`src/rtl/breadboard_sweeper.sv`:
```
// Stimulus sequencer for the Breadboard truth-table block: walks {w,x,y,z} through 0..15,
// waits a settle window per vector and reports each sampled f_in. Optional: SWEEP_SIGNATURE_EN.
module breadboard_sweeper #(
  parameter int unsigned SETTLE_CYCLES = 4
) (
  input  logic        clk,
  input  logic        rst_n,
  input  logic        start,
  input  logic        mode,
  input  logic        abort,
  input  logic [9:0]  f_in,
  output logic        w,
  output logic        x,
  output logic        y,
  output logic        z,
  output logic        busy,
  output logic        vec_valid,
  output logic [3:0]  vec_index,
  output logic [9:0]  vec_result,
`ifdef SWEEP_SIGNATURE_EN
  output logic        done,
  output logic [15:0] signature
`else
  output logic        done
`endif
);

  localparam int unsigned CNT_W = 4;
  localparam int unsigned IDX_W = 4;
  localparam int unsigned F_W   = 10;
  localparam logic [CNT_W-1:0] CNT_LAST = CNT_W'(SETTLE_CYCLES - 1);
  localparam logic [IDX_W-1:0] IDX_LAST = '1;

  typedef enum logic [1:0] {
    ST_IDLE,
    ST_SETTLE,
    ST_SAMPLE
  } state_t;

  state_t           state_q, state_d;
  logic [CNT_W-1:0] cnt_q, cnt_d;
  logic [IDX_W-1:0] idx_q, idx_d;
  logic             mode_q, mode_d;
  logic             busy_q, busy_d;
  logic             valid_q, valid_d;
  logic             done_q, done_d;
  logic [IDX_W-1:0] vidx_q, vidx_d;
  logic [F_W-1:0]   vres_q, vres_d;
`ifdef SWEEP_SIGNATURE_EN
  localparam int unsigned SIG_W = 16;
  logic [SIG_W-1:0] sig_q, sig_d;
`endif

  // State and datapath registers
  always_ff @(posedge clk or negedge rst_n) begin
    if (!rst_n) begin
      state_q <= ST_IDLE;
      cnt_q   <= '0;
      idx_q   <= '0;
      mode_q  <= 1'b0;
      busy_q  <= 1'b0;
      valid_q <= 1'b0;
      done_q  <= 1'b0;
      vidx_q  <= '0;
      vres_q  <= '0;
`ifdef SWEEP_SIGNATURE_EN
      sig_q   <= '0;
`endif
    end else begin
      state_q <= state_d;
      cnt_q   <= cnt_d;
      idx_q   <= idx_d;
      mode_q  <= mode_d;
      busy_q  <= busy_d;
      valid_q <= valid_d;
      done_q  <= done_d;
      vidx_q  <= vidx_d;
      vres_q  <= vres_d;
`ifdef SWEEP_SIGNATURE_EN
      sig_q   <= sig_d;
`endif
    end
  end

  // Next-state and next-output logic; abort overrides everything
  always_comb begin
    state_d = state_q;
    cnt_d   = cnt_q;
    idx_d   = idx_q;
    mode_d  = mode_q;
    busy_d  = busy_q;
    valid_d = 1'b0;
    done_d  = 1'b0;
    vidx_d  = vidx_q;
    vres_d  = vres_q;
`ifdef SWEEP_SIGNATURE_EN
    sig_d   = sig_q;
`endif
    if (abort) begin
      state_d = ST_IDLE;
      cnt_d   = '0;
      idx_d   = '0;
      busy_d  = 1'b0;
    end else begin
      case (state_q)
        ST_IDLE: begin
          if (start) begin
            state_d = ST_SETTLE;
            cnt_d   = '0;
            idx_d   = '0;
            mode_d  = mode;
            busy_d  = 1'b1;
`ifdef SWEEP_SIGNATURE_EN
            sig_d   = '0;
`endif
          end
        end
        ST_SETTLE: begin
          cnt_d = cnt_q + CNT_W'(1);
          if (cnt_q == CNT_LAST) begin
            state_d = ST_SAMPLE;
          end
        end
        ST_SAMPLE: begin
          valid_d = 1'b1;
          vidx_d  = idx_q;
          vres_d  = f_in;
          cnt_d   = '0;
`ifdef SWEEP_SIGNATURE_EN
          sig_d   = sig_q + SIG_W'(f_in);
`endif
          if (idx_q != IDX_LAST) begin
            idx_d   = idx_q + IDX_W'(1);
            state_d = ST_SETTLE;
          end else if (!mode_q) begin
            idx_d   = '0;
            done_d  = 1'b1;
            busy_d  = 1'b0;
            state_d = ST_IDLE;
          end else begin
            idx_d   = '0;
            state_d = ST_SETTLE;
          end
        end
        default: begin
          state_d = ST_IDLE;
          idx_d   = '0;
          busy_d  = 1'b0;
        end
      endcase
    end
  end

  // Stimulus comes straight from the index flops; the index is held at 0 while idle
  assign {w, x, y, z} = idx_q;
  assign busy         = busy_q;
  assign vec_valid    = valid_q;
  assign done         = done_q;
  assign vec_index    = vidx_q;
  assign vec_result   = vres_q;
`ifdef SWEEP_SIGNATURE_EN
  assign signature    = sig_q;
`endif

endmodule

```
`config.mk`:
```
export PLATFORM = ihp-sg13g2
export DESIGN_NAME = breadboard_sweeper
export DESIGN_NICKNAME = d
export VERILOG_FILES = /design/src/rtl/breadboard_sweeper.sv
export SDC_FILE = /design/constraint.sdc
export NUM_CORES = 1
export LEC_CHECK = 0
export ABC_CLOCK_PERIOD_IN_PS = 1100
export BUFFER_PORTS_ARGS = -buffer_cell sg13g2_buf_2
export CORE_ASPECT_RATIO = 1.2
export CORE_MARGIN = 25
export CORE_UTILIZATION = 50
export CTS_CLUSTER_DIAMETER = 120
export DETAILED_ROUTE_END_ITERATION = 16
export GPL_TIMING_DRIVEN = 1
export PLACE_DENSITY_LB_ADDON = 0.2
export SLEW_MARGIN = 20
export SYNTH_ARGS = -nofsm -noshare
export SYNTH_HDL_FRONTEND = slang
export SYNTH_SLANG_ARGS = --single-unit
```
`constraint.sdc`:
```
create_clock -name clk -period 1.1 [get_ports clk]
set_clock_uncertainty 0.1 [all_clocks]
set_input_delay 0.22 -clock clk [delete_from_list [all_inputs] [get_ports clk]]
set_output_delay 0.22 -clock clk [all_outputs]
set_load 0.02 [all_outputs]
```
`ihp-sg13g2_excerpts/config.mk`:
```
# Excerpt of ihp-sg13g2/config.mk
# The design's config.mk overrides what is set with ?=.
export DONT_USE_CELLS += \
sg13g2_lgcp_1 \
sg13g2_sighold \
sg13g2_slgcp_1 \
sg13g2_dfrbp_2
export IO_PLACER_V ?= Metal2
export IO_PLACER_H ?= Metal3
export MIN_ROUTING_LAYER    ?= Metal2
export MAX_ROUTING_LAYER    ?= Metal5
```
`ihp-sg13g2_excerpts/tech.lef`:
```
# Excerpt of ihp-sg13g2/lef/sg13g2_tech.lef
LAYER Metal2
  TYPE ROUTING ;
  DIRECTION VERTICAL ;
  PITCH 0.48 ;
  WIDTH 0.20 ;
END Metal2
LAYER Metal3
  TYPE ROUTING ;
  DIRECTION HORIZONTAL ;
  PITCH 0.42 ;
  WIDTH 0.20 ;
END Metal3
LAYER Metal4
  TYPE ROUTING ;
  DIRECTION VERTICAL ;
  PITCH 0.48 ;
  WIDTH 0.20 ;
END Metal4
LAYER Metal5
  TYPE ROUTING ;
  DIRECTION HORIZONTAL ;
  PITCH 0.42 ;
  WIDTH 0.20 ;
END Metal5
# Excerpt of ihp-sg13g2/lef/sg13g2_stdcell.lef
SITE CoreSite
  CLASS CORE ;
  SIZE 0.48 BY 3.78 ;
END CoreSite
```
`ihp-sg13g2_excerpts/setRC.tcl`:
```
# Excerpt of ihp-sg13g2/setRC.tcl
# Resistance in kohm and capacitance in pF, per um of wire. Final timing uses extracted values instead.
set_layer_rc -layer Metal2 -resistance 2.53519E-03 -capacitance 1.69121E-04
set_layer_rc -layer Metal3 -resistance 1.54329E-03 -capacitance 1.82832E-04
set_layer_rc -layer Metal4 -resistance 6.31424E-04 -capacitance 1.66454E-04
set_layer_rc -layer Metal5 -resistance 6.84051E-04 -capacitance 8.57431E-05
set_wire_rc -signal -resistance 2.07259E-03 -capacitance 1.73072E-04
set_wire_rc -clock -resistance 2.48603E-03 -capacitance 1.44812E-04
```
`ihp-sg13g2_excerpts/cells.lib`:
```
/* Parts of the Liberty data used for synthesis and timing (excerpt, values as in the source). It
   holds, for a selection of cell families, the type with the most total area after synthesis (run
   1). Some cells of the worst setup path after layout (run 1) are included. Some of that path's
   arcs have their delay table, in full. Of an arc's conditions, only those that set its delay on
   the path are kept. Other cells, attributes and tables are omitted. */
/* ihp-sg13g2/lib/sg13g2_stdcell_typ_1p20V_25C.lib */
library (sg13g2_stdcell_typ_1p20V_25C) {
  delay_model : table_lookup;
  capacitive_load_unit (1,pf);
  leakage_power_unit : "1pW";
  time_unit : "1ns";
  voltage_unit : "1V";
  input_threshold_pct_fall : 50;
  input_threshold_pct_rise : 50;
  nom_temperature : 25;
  nom_voltage : 1.2;
  output_threshold_pct_fall : 50;
  output_threshold_pct_rise : 50;
  slew_lower_threshold_pct_fall : 20;
  slew_lower_threshold_pct_rise : 20;
  slew_upper_threshold_pct_fall : 80;
  slew_upper_threshold_pct_rise : 80;
  operating_conditions (sg13g2_stdcell_typ_1p20V_25C) {
    process : 1;
    temperature : 25;
    voltage : 1.2;
  }
  lu_table_template (TIMING_DELAY_7x7ds1) {
    variable_1 : input_net_transition;
    variable_2 : total_output_net_capacitance;
  }
  cell (sg13g2_a22oi_1) {
    area : 10.8486;
    pin (Y) {
      direction : "output";
      function : "!((A1*A2)+(B1*B2))";
      timing () {
        related_pin : "B2";
        timing_sense : negative_unate;
        timing_type : combinational;
        when : "(A1 * !A2)";
        cell_rise (TIMING_DELAY_7x7ds1) {
          index_1 ("0.0186, 0.0966, 0.174, 0.3294, 0.6408, 1.263, 2.5074");
          index_2 ("0.001, 0.0234, 0.039, 0.0648, 0.108, 0.18, 0.3");
          values ( \
            "0.0488768, 0.181292, 0.271338, 0.41983, 0.66821, 1.08206, 1.77091", \
            "0.0767183, 0.216653, 0.307048, 0.455959, 0.704842, 1.11851, 1.80894", \
            "0.0944001, 0.250369, 0.341671, 0.49049, 0.739276, 1.15394, 1.84245", \
            "0.118289, 0.310258, 0.410019, 0.563008, 0.81227, 1.22599, 1.91567", \
            "0.150558, 0.4019, 0.523683, 0.69707, 0.958837, 1.37604, 2.06512", \
            "0.191179, 0.527392, 0.684325, 0.902302, 1.20882, 1.66016, 2.35871", \
            "0.240286, 0.68933, 0.902984, 1.18863, 1.58235, 2.12844, 2.91052" \
          );
        }
      }
    }
    pin (A1) {
      direction : "input";
      capacitance : 0.00310361;
    }
    pin (A2) {
      direction : "input";
      capacitance : 0.00309569;
    }
    pin (B1) {
      direction : "input";
      capacitance : 0.00303787;
    }
    pin (B2) {
      direction : "input";
      capacitance : 0.00301539;
    }
  }
  cell (sg13g2_and3_1) {
    area : 12.7008;
    pin (X) {
      direction : "output";
      function : "(A*B*C)";
      timing () {
        related_pin : "C";
        timing_sense : positive_unate;
        timing_type : combinational;
        cell_rise (TIMING_DELAY_7x7ds1) {
          index_1 ("0.0186, 0.0966, 0.174, 0.3294, 0.6408, 1.263, 2.5074");
          index_2 ("0.001, 0.0234, 0.039, 0.0648, 0.108, 0.18, 0.3");
          values ( \
            "0.102966, 0.178324, 0.22243, 0.294124, 0.413739, 0.612853, 0.944214", \
            "0.132, 0.208011, 0.252019, 0.323793, 0.443281, 0.642261, 0.973695", \
            "0.152779, 0.230248, 0.274508, 0.346346, 0.466001, 0.665074, 0.997022", \
            "0.18448, 0.264937, 0.309197, 0.381143, 0.500783, 0.699853, 1.03113", \
            "0.230182, 0.31692, 0.361601, 0.433694, 0.553215, 0.752401, 1.08406", \
            "0.288852, 0.39, 0.4359, 0.508476, 0.62829, 0.827051, 1.15799", \
            "0.366046, 0.489932, 0.541633, 0.617824, 0.73948, 0.938305, 1.27002" \
          );
        }
      }
    }
    pin (A) {
      direction : "input";
      capacitance : 0.00253572;
    }
    pin (B) {
      direction : "input";
      capacitance : 0.00251441;
    }
    pin (C) {
      direction : "input";
      capacitance : 0.00252248;
    }
  }
  cell (sg13g2_dfrbpq_1) {
    area : 48.9888;
    cell_leakage_power : 510.516;
    pin (Q) {
      direction : "output";
      function : "IQ";
    }
    pin (CLK) {
      direction : "input";
      capacitance : 0.00276968;
    }
    pin (D) {
      direction : "input";
      capacitance : 0.00141962;
    }
    pin (RESET_B) {
      direction : "input";
      capacitance : 0.00508666;
    }
    ff (IQ,IQN) {
      clear : "RESET_B'";
      clocked_on : "CLK";
      next_state : "D";
    }
  }
  cell (sg13g2_mux2_1) {
    area : 18.144;
    cell_leakage_power : 246.339;
    pin (X) {
      direction : "output";
      function : "(!S*A0)+(S*A1)";
    }
    pin (A0) {
      direction : "input";
      capacitance : 0.00278055;
    }
    pin (A1) {
      direction : "input";
      capacitance : 0.00288461;
    }
    pin (S) {
      direction : "input";
      capacitance : 0.00505031;
    }
  }
  cell (sg13g2_nand2_1) {
    area : 7.2576;
    cell_leakage_power : 81.2456;
    pin (Y) {
      direction : "output";
      function : "!(A*B)";
    }
    pin (A) {
      direction : "input";
      capacitance : 0.00288593;
    }
    pin (B) {
      direction : "input";
      capacitance : 0.00297812;
    }
  }
  cell (sg13g2_nor2_1) {
    area : 7.2576;
    cell_leakage_power : 82.9235;
    pin (Y) {
      direction : "output";
      function : "!(A+B)";
    }
    pin (A) {
      direction : "input";
      capacitance : 0.00304068;
    }
    pin (B) {
      direction : "input";
      capacitance : 0.00291906;
    }
  }
  cell (sg13g2_o21ai_1) {
    area : 9.072;
    cell_leakage_power : 126.64;
    pin (Y) {
      direction : "output";
      function : "!((A1+A2)*B1)";
    }
    pin (A1) {
      direction : "input";
      capacitance : 0.00337155;
    }
    pin (A2) {
      direction : "input";
      capacitance : 0.0033406;
    }
    pin (B1) {
      direction : "input";
      capacitance : 0.00320963;
    }
  }
}
```
# --- Word level (Yosys, flattened, before mapping) ---
# Cells that the tools add are included.
classes:
  n_addsub: 2
  eq_ne: 9
  muxes: 23
  bitwise: 1
  reduce_logical: 8
op_table:
  columns: ["op", "n"]
  rows:
  - ["$pmux 4 s3", 2]
  - ["$mux 4", 4]
  - ["$mux 1", 12]
  - ["$ne 3x3->1 const B", 4]
  - ["$add 4x1->4 const B", 2]
  - ["$reduce_and 2->1", 4]
  - ["$mux 2", 3]
  - ["$pmux 2 s3", 1]
  - ["$eq 4x2->1 const B", 1]
  - ["$ne 4x4->1 const B", 1]
  - ["$reduce_and 4->1", 1]
  - ["$reduce_bool 4->1", 1]
  - ["$pmux 1 s3", 1]
  - ["$reduce_and 3->1", 1]
  - ["$eq 2x1->1 const B", 1]
  - ["$eq 2x2->1 const B", 1]
  - ["$logic_not 2->1", 1]
  - ["$ne 2x2->1 const B", 1]
  - ["$not 1->1", 1]
totals:
  regBits: 28
  output_inout_bits: 21
  elab_cells: 52

# --- Longest topological paths before layout ---
# Gate-level depths: netlist (run 1).
logic_depth:
  depth_word: 4
  depth_mapped: 5
  mapped_depth_nobuf: 5

# --- Least setup slack after synthesis (run 1) ---
# OpenSTA, ideal clock, no wires.
synth_timing:
  path_kind: "register to register"
  startpoint: "register idx_q[0]"
  endpoint: "register state_q[0]"
  arrival_ns: 0.713
  required_time_ns: 0.881
  path_slack_ns: 0.168
  path_stages_with_launch: 5
  synth_period_minus_slack_ns: 0.932
  cell_sequence: "dfrbpq_1 and3_1 nand4_1 a22oi_1 nor2_1"
synth_via:
  elab_chain_len: 4
synth_rtl:
  columns: ["item", "line_no", "source"]
  rows:
  - ["start: declaration", "42", "logic [IDX_W-1:0] idx_q, idx_d;"]
  - ["start signal: assignment", "72", "idx_q <= idx_d;"]
  - ["$ne 4x4->1", "132", "if (idx_q != IDX_LAST) begin"]
  - ["$mux 1", "132", null]
  - ["$pmux 2 s3", "105", "case (state_q)"]
  - ["$mux 2", "99", "if (abort) begin"]
  - ["end signal: assignment", "70", "state_q <= state_d;"]
  - ["end: declaration", "40", "state_t state_q, state_d;"]
# No other way between the ends.
# A chain may end at the register's enable or synchronous reset.

# --- Worst setup path after layout (run 1) ---
layout_timing:
  startpoint: "register idx_q[2]"
  endpoint: "register state_q[0]"
# The elaborated chain is that of the path after synthesis.

# --- Use of the excerpt's cells after synthesis (run 1) ---
synth_cell_usage:
  columns: ["cell_type", "n", "area_um2"]
  rows:
  - ["dfrbpq_1", 28, 1371.7]
  - ["mux2_1", 16, 290.3]
  - ["o21ai_1", 8, 72.6]
  - ["nand2_1", 9, 65.3]
  - ["nor2_1", 8, 58.1]
  - ["a22oi_1", 2, 21.7]
  - ["and3_1", 1, 12.7]
  - ["types not in the excerpt (19)", 41, 439.1]
  - ["all cells", 113, 2331.4]

# --- Slew, load and delay along the final worst setup path (run 1) ---
# With extracted wires. A load is pins plus wire; the timer also models wire resistance, so a delay can differ from the table's value at that load.
layout_path_start:
  path_kind: "register to register"
  launch_clk_at_ns: 0.1903
layout_arcs:
  columns: ["cell_type", "pins", "edge_in_out", "input_wire_delay_ns", "in_slew_ns", "fanout", "load_cap_pF", "arc_delay_ns", "out_arrival_ns"]
  rows:
  - ["dfrbpq_1", "CLK -> Q", "rise -> rise", 0.0000, 0.0437, 4, 0.0188, 0.2203, 0.4106]
  - ["and3_1", "C -> X", "rise -> rise", 0.0002, 0.0840, 3, 0.0160, 0.1780, 0.5888]
  - ["nand4_1", "D -> Y", "rise -> fall", 0.0003, 0.0806, 3, 0.0151, 0.2167, 0.8058]
  - ["a22oi_1", "B2 -> Y", "fall -> rise", 0.0002, 0.1980, 1, 0.0054, 0.1295, 0.9355]
  - ["nor2_1", "B -> Y", "rise -> fall", 0.0000, 0.1025, 1, 0.0043, 0.0557, 0.9912]
layout_capture:
  arrival_ns: 0.9913
  required_time_ns: 1.0778
  path_slack_ns: 0.0865

==> metrics.yaml, run 1 <==
slowest_delay_ps: 220
die_width_um: 112
p_leak_uw: 0.119
drv_fanout: 0
synth.avg_cell_area_um2: 20.6
grt_antenna_before_repair: 0
seqCellArea_um2: 1370
seqPwrFrac_pct: 75.2
worstReg2RegStart: "idx_q[2]"
swShare_pct: 14.0
pwr_density_cell_nw_per_um2: 677
period_share_pct: 92.1
tap_cells: 0
synth_top_area_share_pct: 58.8
pin_count: 36
cts_resized: 0
cts.path.max_buffers: 2
relSlewSlack_pct: 91.4
grt_pass1_wl_um: 6730
dr_total_vias: 933
start_kind: "flop"
placed_cell_area_um2: 2680
ys_top_cells_by_count: "dfrbpq_1, mux2_1, nand2_1, nor2_1, o21ai_1"
drtIter0Drc: 85
diodes: 0
path_class: "reg2reg"
dp_hpwl_um: 3370
clkPwrFrac_pct: 19.6
hp-class: "in2reg"
crit_path_max_fanout: 4
coreArea_um2: 4410
first_pass_iters: 3
drive_gt1_share_pct: 28.4
root_buffer: "buf_4"
design_area_um2: 2750
numCtsBuffers: 5
ys_types: 26
power.switching_uw: 261
synth_seq_cells: 28
maxCapViolations: 0
synth_largest_area_cell: "dfrbpq_1"
tritoncts: "done"
yosysWarnings: 1
wl_per_cell_um: 26.0
crit_chain: "and3_1 -> nand4_1 -> a22oi_1 -> nor2_1"
final_max_slew_viol_count: 0
critPathLaunch: "idx_q[2]"
ys.flop_type: "dfrbpq_1"
critPathSlowestCell: "dfrbpq_1"
synth_area_um2: 2330
syn_inst: 113
p_comb_share_pct: 5.2
fin_nets: 179
dieHeight_um: 125
clk_latency_ps: 200
routed_via_density: 5.76
ant_nets: 0
yosysSeqAreaShare_pct: 58.8
status: "finished clean"
num_rows: 19
synth_nets: 128
period_minus_slack_ps: 1010
netlist_top_cells_area: "dfrbpq_1, mux2_1, o21ai_1, nand2_1, nor2_1"
cp.arrival_ps: 990
hold_start: "abort"
drc_errors: 0
holdBufCountCts: 0
final.setup.tns_ps: 0
drt-total-wl_um: 4210
path_clk_slew_ps: 50
grt_pass1_vias: 1024
grt_usage_pct: 4.53
cp.required_ps: 1080
synth.most_common_cell: "dfrbpq_1"
tightest_slew_ps: 216
cts.htree.levels: 2
nFillCells: 224
routabilityCongestion: 0.524
internal_power_uw: 1600
setup_viol: 0
end_kind: "flop"
hold_violations: 0
multiInputGateArea_um2: 847
dieArea_um2: 14000
fmax_mhz: 987
grt-ovfl-total: 0
area_delta_synth_final_pct: 18.1
io_buffers: 35
initial_core_util_pct: 52.8
rsz0062_at_grt: "no"
cts_setup_buffers: 0
clock-sinks: 28
grt_max_degree: 9
vdd_ir_drop_max_mv: 4.52
-- state kept, by name, indices dropped and copies added (netlist names) --
signal	count
vec_result	10
idx_q	4
vec_index	4
state_q	2
mode_q	1
vec_valid	1
done	1
cnt_q	4
busy	1
-- through the flow --
step | hold WS (ps) | std cells | total power, uW | utilization [%] | setup WS (ps)
2_1_floorplan | 198 | 113 | 1470 | - | 168
3_3_place_gp | 192 | 157 | 1510 | 60.7 | 94.1
3_5_place_dp | 191 | 157 | 1520 | 60.7 | 67.7
4_1_cts | 94.3 | 162 | 1880 | 62.3 | 83.8
5_1_grt | 97.0 | 162 | 1930 | 62.4 | 1.07
6_report | 103 | 162 | 1870 | 62.4 | 86.5
-- power by group through the flow --
| stage | combinational [uW] | sequential, uW | clock, uW |
|---|---|---|---|
| 2_1_floorplan | 44.9 | 1420 | 0 |
| 3_3_place_gp | 93.6 | 1420 | 0 |
| 3_5_place_dp | 96.0 | 1420 | 0 |
| 4_1_cts | 96.6 | 1400 | 379 |
| 5_1_grt | 110 | 1400 | 416 |
| 6_report | 97.1 | 1400 | 366 |
-- layout by cell type (no fill, tap or decap), drive strengths merged --
master	Yosys	final
or2	1	1
nor2	9	9
dfrbpq	28	28
nand4	2	2
nor2b	3	3
nand3	2	2
nor4	2	2
buf	4	53
nor3	2	2
or3	1	1
and2	5	5
a22oi	2	2
and3	1	1
nand2b	2	2
nand2	10	10
a21o	3	3
o21ai	8	8
a21oi	5	5
mux2	16	16
nand3b	2	2
inv	5	5
-- routing by layer --
layer,GRT usage (%),wire (um)
Metal5,0,0
Metal4,0,36
Metal3,6.34,1730
Metal2,12.5,2440
-- layout make-up --
class | count | area share, %
inverter | 5 | 1.19
timing repair buffer | 48 | 15.6
multi-input combinational | 76 | 30.8
sequential | 28 | 49.8
clock buffer | 5 | 2.64
-- worst max-delay path: cells and delay by family (launching register included) --
family	cells	cell delay [ps]
simple gates	3	460
compound gates	1	130
flops	1	220
-- worst paths after layout --
check	to	slack (ps)	cells past startpoint
worst max-delay path	state_q[0]	90	4
worst min-delay path	busy	100	2
worst max register to register	state_q[0]	90	4
worst min register to register	vec_index[0]	210	2
max in group asynchronous	mode_q	470	2
min in group asynchronous	vec_result[9]	150	1
-- cell families after synthesis --
group / share of synthesized area, %
AO/OA/AOI/OAI: 7.62
buffers and inverters: 4.98
flip-flops: 58.8
multiplexers: 12.5
AND/OR/NAND/NOR: 16.1
(Power assumes the default switching activity.)
==> run 2: changes to the inputs <==
--- a/config.mk
+++ b/config.mk
@@ -14,6 +14,7 @@
 export DETAILED_ROUTE_END_ITERATION = 16
 export GPL_TIMING_DRIVEN = 1
 export PLACE_DENSITY_LB_ADDON = 0.2
+export RECOVER_POWER = 50
 export SLEW_MARGIN = 20
 export SYNTH_ARGS = -nofsm -noshare
 export SYNTH_HDL_FRONTEND = slang
==> metrics.yaml, run 2 (synthesis results as in run 1) <==
maxCapViolations: 0
grt_pass1_vias: 1024
finish.utilization_pct: 62.0
path_class: "reg2reg"
fin_nets: 179
critPathSlowestCell: "dfrbpq_1"
tap_cells: 0
status: "finished clean"
num_rows: 19
grt-ovfl-total: 0
tightest_slew_ps: 216
worst_slack_ps: 86.1
seqCellArea_um2: 1370
routabilityCongestion: 0.524
cp.arrival_ps: 990
rsz0062_at_grt: "no"
ant_nets: 0
clock-sinks: 28
p_leak_uw: 0.118
root_buffer: "buf_4"
final.setup.tns_ps: 0
final_max_slew_viol_count: 0
tritoncts: "done"
slowest_delay_ps: 220
wl_per_cell_um: 26.0
relSlewSlack_pct: 91.4
start_kind: "flop"
hold_violations: 0
grt_usage_pct: 4.53
cp.required_ps: 1080
diodes: 0
grt_antenna_before_repair: 0
dp_hpwl_um: 3370
clk_latency_ps: 200
period_minus_slack_ps: 1010
first_pass_iters: 3
crit_chain: "and3_1 -> nand4_1 -> a22oi_1 -> nor2_1"
coreArea_um2: 4410
io_buffers: 35
crit_path_max_fanout: 4
dp_slack_ps: 67.7
drv_fanout: 0
grt_pass1_wl_um: 6730
initial_core_util_pct: 52.8
dr_total_vias: 924
drt-total-wl_um: 4220
dieHeight_um: 125
setup_viol: 0
period_share_pct: 92.2
end_kind: "flop"
nFillCells: 230
cts_setup_buffers: 0
vdd_ir_drop_max_mv: 7.32
largest_reg_flops: 10
drive_gt1_share_pct: 22.2
routed_via_density: 5.70
layout_common_cells: "dfrbpq_1, buf_2, buf_1"
pwr_density_cell_nw_per_um2: 681
area_delta_synth_final_pct: 17.4
die_width_um: 112
path_clk_slew_ps: 50
numCtsBuffers: 5
layout_commonest_cell: "dfrbpq_1"
hp-class: "in2reg"
dieArea_um2: 14000
drc_errors: 0
cts.path.max_buffers: 2
multiInputGateArea_um2: 847
grt_max_degree: 9
pin_count: 36
drtIter0Drc: 72
cts_resized: 0
holdBufCountCts: 0
cts.htree.levels: 2
fmax_mhz: 986
==> run 2: changes by cell type in the layout (fill, tap and decap cells not counted) <==
cell / change
buf_1: +10
buf_2: -10
==> run 2: path summary, 6_finish.rpt <==
path	cells past startpoint	end	slack (ps)	start
max	4	state_q[0]	90	idx_q[2]
min	2	busy	100	abort
max reg2reg	4	state_q[0]	90	idx_q[2]
min reg2reg	2	vec_index[0]	200	vec_index[0]
max in group asynchronous	2	mode_q	400	rst_n
min in group asynchronous	1	vec_result[9]	210	rst_n
==> run 2: final cells by class <==
cell class              instances  area share (%)
multi-input cells              76            31.0
inverters                       5            1.19
clock buffers                   5            2.65
flip-flops and latches         28            50.1
repair buffers                 48            15.1
==> run 2: metrics by stage <==
stage               hold WS [ps]  instances  power [uW]  area [um^2]
global placement             192        157        1510         2680
floorplan                    198        113        1470         2330
CTS                         94.3        162        1880         2750
detailed placement           191        157        1520         2680
global route                97.0        162        1930         2740
finish                       103        162        1860         2740
==> run 2: critical path, delay by kind of cell, from the launching register on <==
kind	cells	cell delay, ps
compound gates	1	130
flops	1	220
simple gates	3	460
==> run 2: metal layers <==
| layer | vias up | global-route usage [%] | wire [um] |
|---|---|---|---|
| Metal2 | 411 | 12.5 | 2450 |
| Metal5 | - | 0 | 0 |
| Metal4 | 0 | 0 | 36 |
| Metal1 | 511 | - | - |
| Metal3 | 2 | 6.34 | 1730 |
==> run 2: power breakdown <==
part	internal, uW	switching (uW)
logic	44.1	51.9
clock network	168	197
registers	1390	11.3
total	1600	261
==> run 3: changes to the inputs <==
--- a/config.mk
+++ b/config.mk
@@ -8,13 +8,14 @@
 export ABC_CLOCK_PERIOD_IN_PS = 1100
 export BUFFER_PORTS_ARGS = -buffer_cell sg13g2_buf_2
 export CORE_ASPECT_RATIO = 1.2
-export CORE_MARGIN = 25
+export CORE_MARGIN = 35
 export CORE_UTILIZATION = 50
 export CTS_CLUSTER_DIAMETER = 120
 export DETAILED_ROUTE_END_ITERATION = 16
 export GPL_TIMING_DRIVEN = 1
 export PLACE_DENSITY_LB_ADDON = 0.2
 export RECOVER_POWER = 50
+export SETUP_SLACK_MARGIN = 0.1
 export SLEW_MARGIN = 20
 export SYNTH_ARGS = -nofsm -noshare
 export SYNTH_HDL_FRONTEND = slang
==> metrics.yaml, run 3 (synthesis results as in run 1) <==
status: "finished clean"
fin_cells: 163
vdd_ir_drop_max_mv: 5.71
wl_per_cell_um: 28.3
grt_antenna_before_repair: 0
first_pass_iters: 4
drt-total-wl_um: 4610
hp-class: "in2reg"
tightest_slew_ps: 224
clock-sinks: 28
period_share_pct: 87.2
fmax_mhz: 1040
fin_nets: 180
nFillCells: 245
wl_metal4_um: 60
path_class: "reg2reg"
pwr_density_cell_nw_per_um2: 677
num_rows: 19
pin_count: 36
diodes: 0
dr_wl_metal3_um: 1980
multiInputGateArea_um2: 865
period_minus_slack_ps: 960
final.setup.tns_ps: 0
layout_commonest_cell: "buf_2"
end_kind: "flop"
root_buffer: "buf_4"
largest_reg_flops: 10
rsz0062_at_grt: "yes"
drv_fanout: 0
setup_viol: 0
cp.required_ps: 1090
routed_via_density: 5.83
grt_max_degree: 9
rr_worst_depth: 5
drive_gt1_share_pct: 25.2
holdBufCountCts: 0
coreArea_um2: 4450
crit_path_max_fanout: 4
dp_hpwl_um: 3760
maxCapViolations: 0
die_width_um: 132
power_uw: 1870
clk_latency_ps: 200
final_max_slew_viol_count: 0
holdPathStages: 2
path_clk_slew_ps: 50
dieHeight_um: 145
numCtsBuffers: 5
ant_nets: 0
cts.htree.levels: 2
tritoncts: "done"
grt_pass1_vias: 996
grt-ovfl-total: 0
dr_total_vias: 951
relSlewSlack_pct: 91.1
seqCellArea_um2: 1370
grt_pass1_wl_um: 6790
dieArea_um2: 19200
dp.cells: 157
p_leak_uw: 0.117
io_buffers: 35
drc_errors: 0
slowest_delay_ps: 220
wirelength_metal2_um: 2570
routabilityCongestion: 0.510
crit_chain: "and3_1 -> nand4_1 -> buf_2 -> a22oi_1 -> nor2_1"
initial_core_util_pct: 52.4
start_kind: "flop"
cts.path.max_buffers: 2
hold-worst-slack_ps: 94.5
critPathSlowestCell: "dfrbpq_1"
hold_violations: 0
area_delta_synth_final_pct: 18.8
layout_common_cells: "buf_2, dfrbpq_1, buf_1"
grt_usage_pct: 3.30
cp.arrival_ps: 950
drtIter0Drc: 32
tap_cells: 0
## run 3: cell count changes in the layout (fill, tap and decap cells not counted)
cell / delta
nor2_2: -1
nor2_1: +1
dfrbpq_2: +1
buf_2: +3
nor4_2: +2
dfrbpq_1: -1
buf_1: -2
nor4_1: -2
## run 3: cell type report
cell class / instances / area share [%]
flip-flops and latches: 28 / 49.6
multi-input cells: 76 / 31.3
repair buffers: 49 / 15.3
clock buffers: 5 / 2.62
inverters: 5 / 1.18
## run 3: path summary, 6_finish.rpt
path,slack (ps),endpoint,from
setup reg to reg,140,state_q[0],idx_q[2]
hold / removal,90,busy,abort
hold reg to reg,200,vec_index[0],vec_index[0]
max in group asynchronous,370,vec_index[3],rst_n
min in group asynchronous,230,done,rst_n
setup / recovery,140,state_q[0],idx_q[2]
## run 3: repair_timing
item                                    CTS  global route
gates resized for setup                   0             6
endpoints found under the setup margin    0            18
setup buffers                             0             1
## run 3: where the power goes
group,switching (uW),internal [uW]
sequential,11.1,1390
clock,209,168
combinational,50.6,44.3
## run 3: layer usage
layer	part of all wire (%)	GRT usage, %
Metal5	0	0
Metal4	1.3	0
Metal3	43	5.08
Metal2	56	8.43
## run 3: critical path: cells and delay by family, from the launching register on
family                 cells  cell delay, ps
AOI/OAI and AO/OA          1              70
DFF                        1             220
and+or+nand+nor            3             330
buffers and inverters      1             120
## run 3: per-stage QoR
step / area (um^2) / util [%] / worst slack [ps]
final: 2770 / 62.3 / 140
after global routing: 2770 / 62.3 / 68.8
after CTS: 2750 / 61.9 / 101
after detailed placement: 2680 / 60.3 / 67.8
after global placement: 2680 / 60.3 / 105
after floorplan: 2330 / - / 168
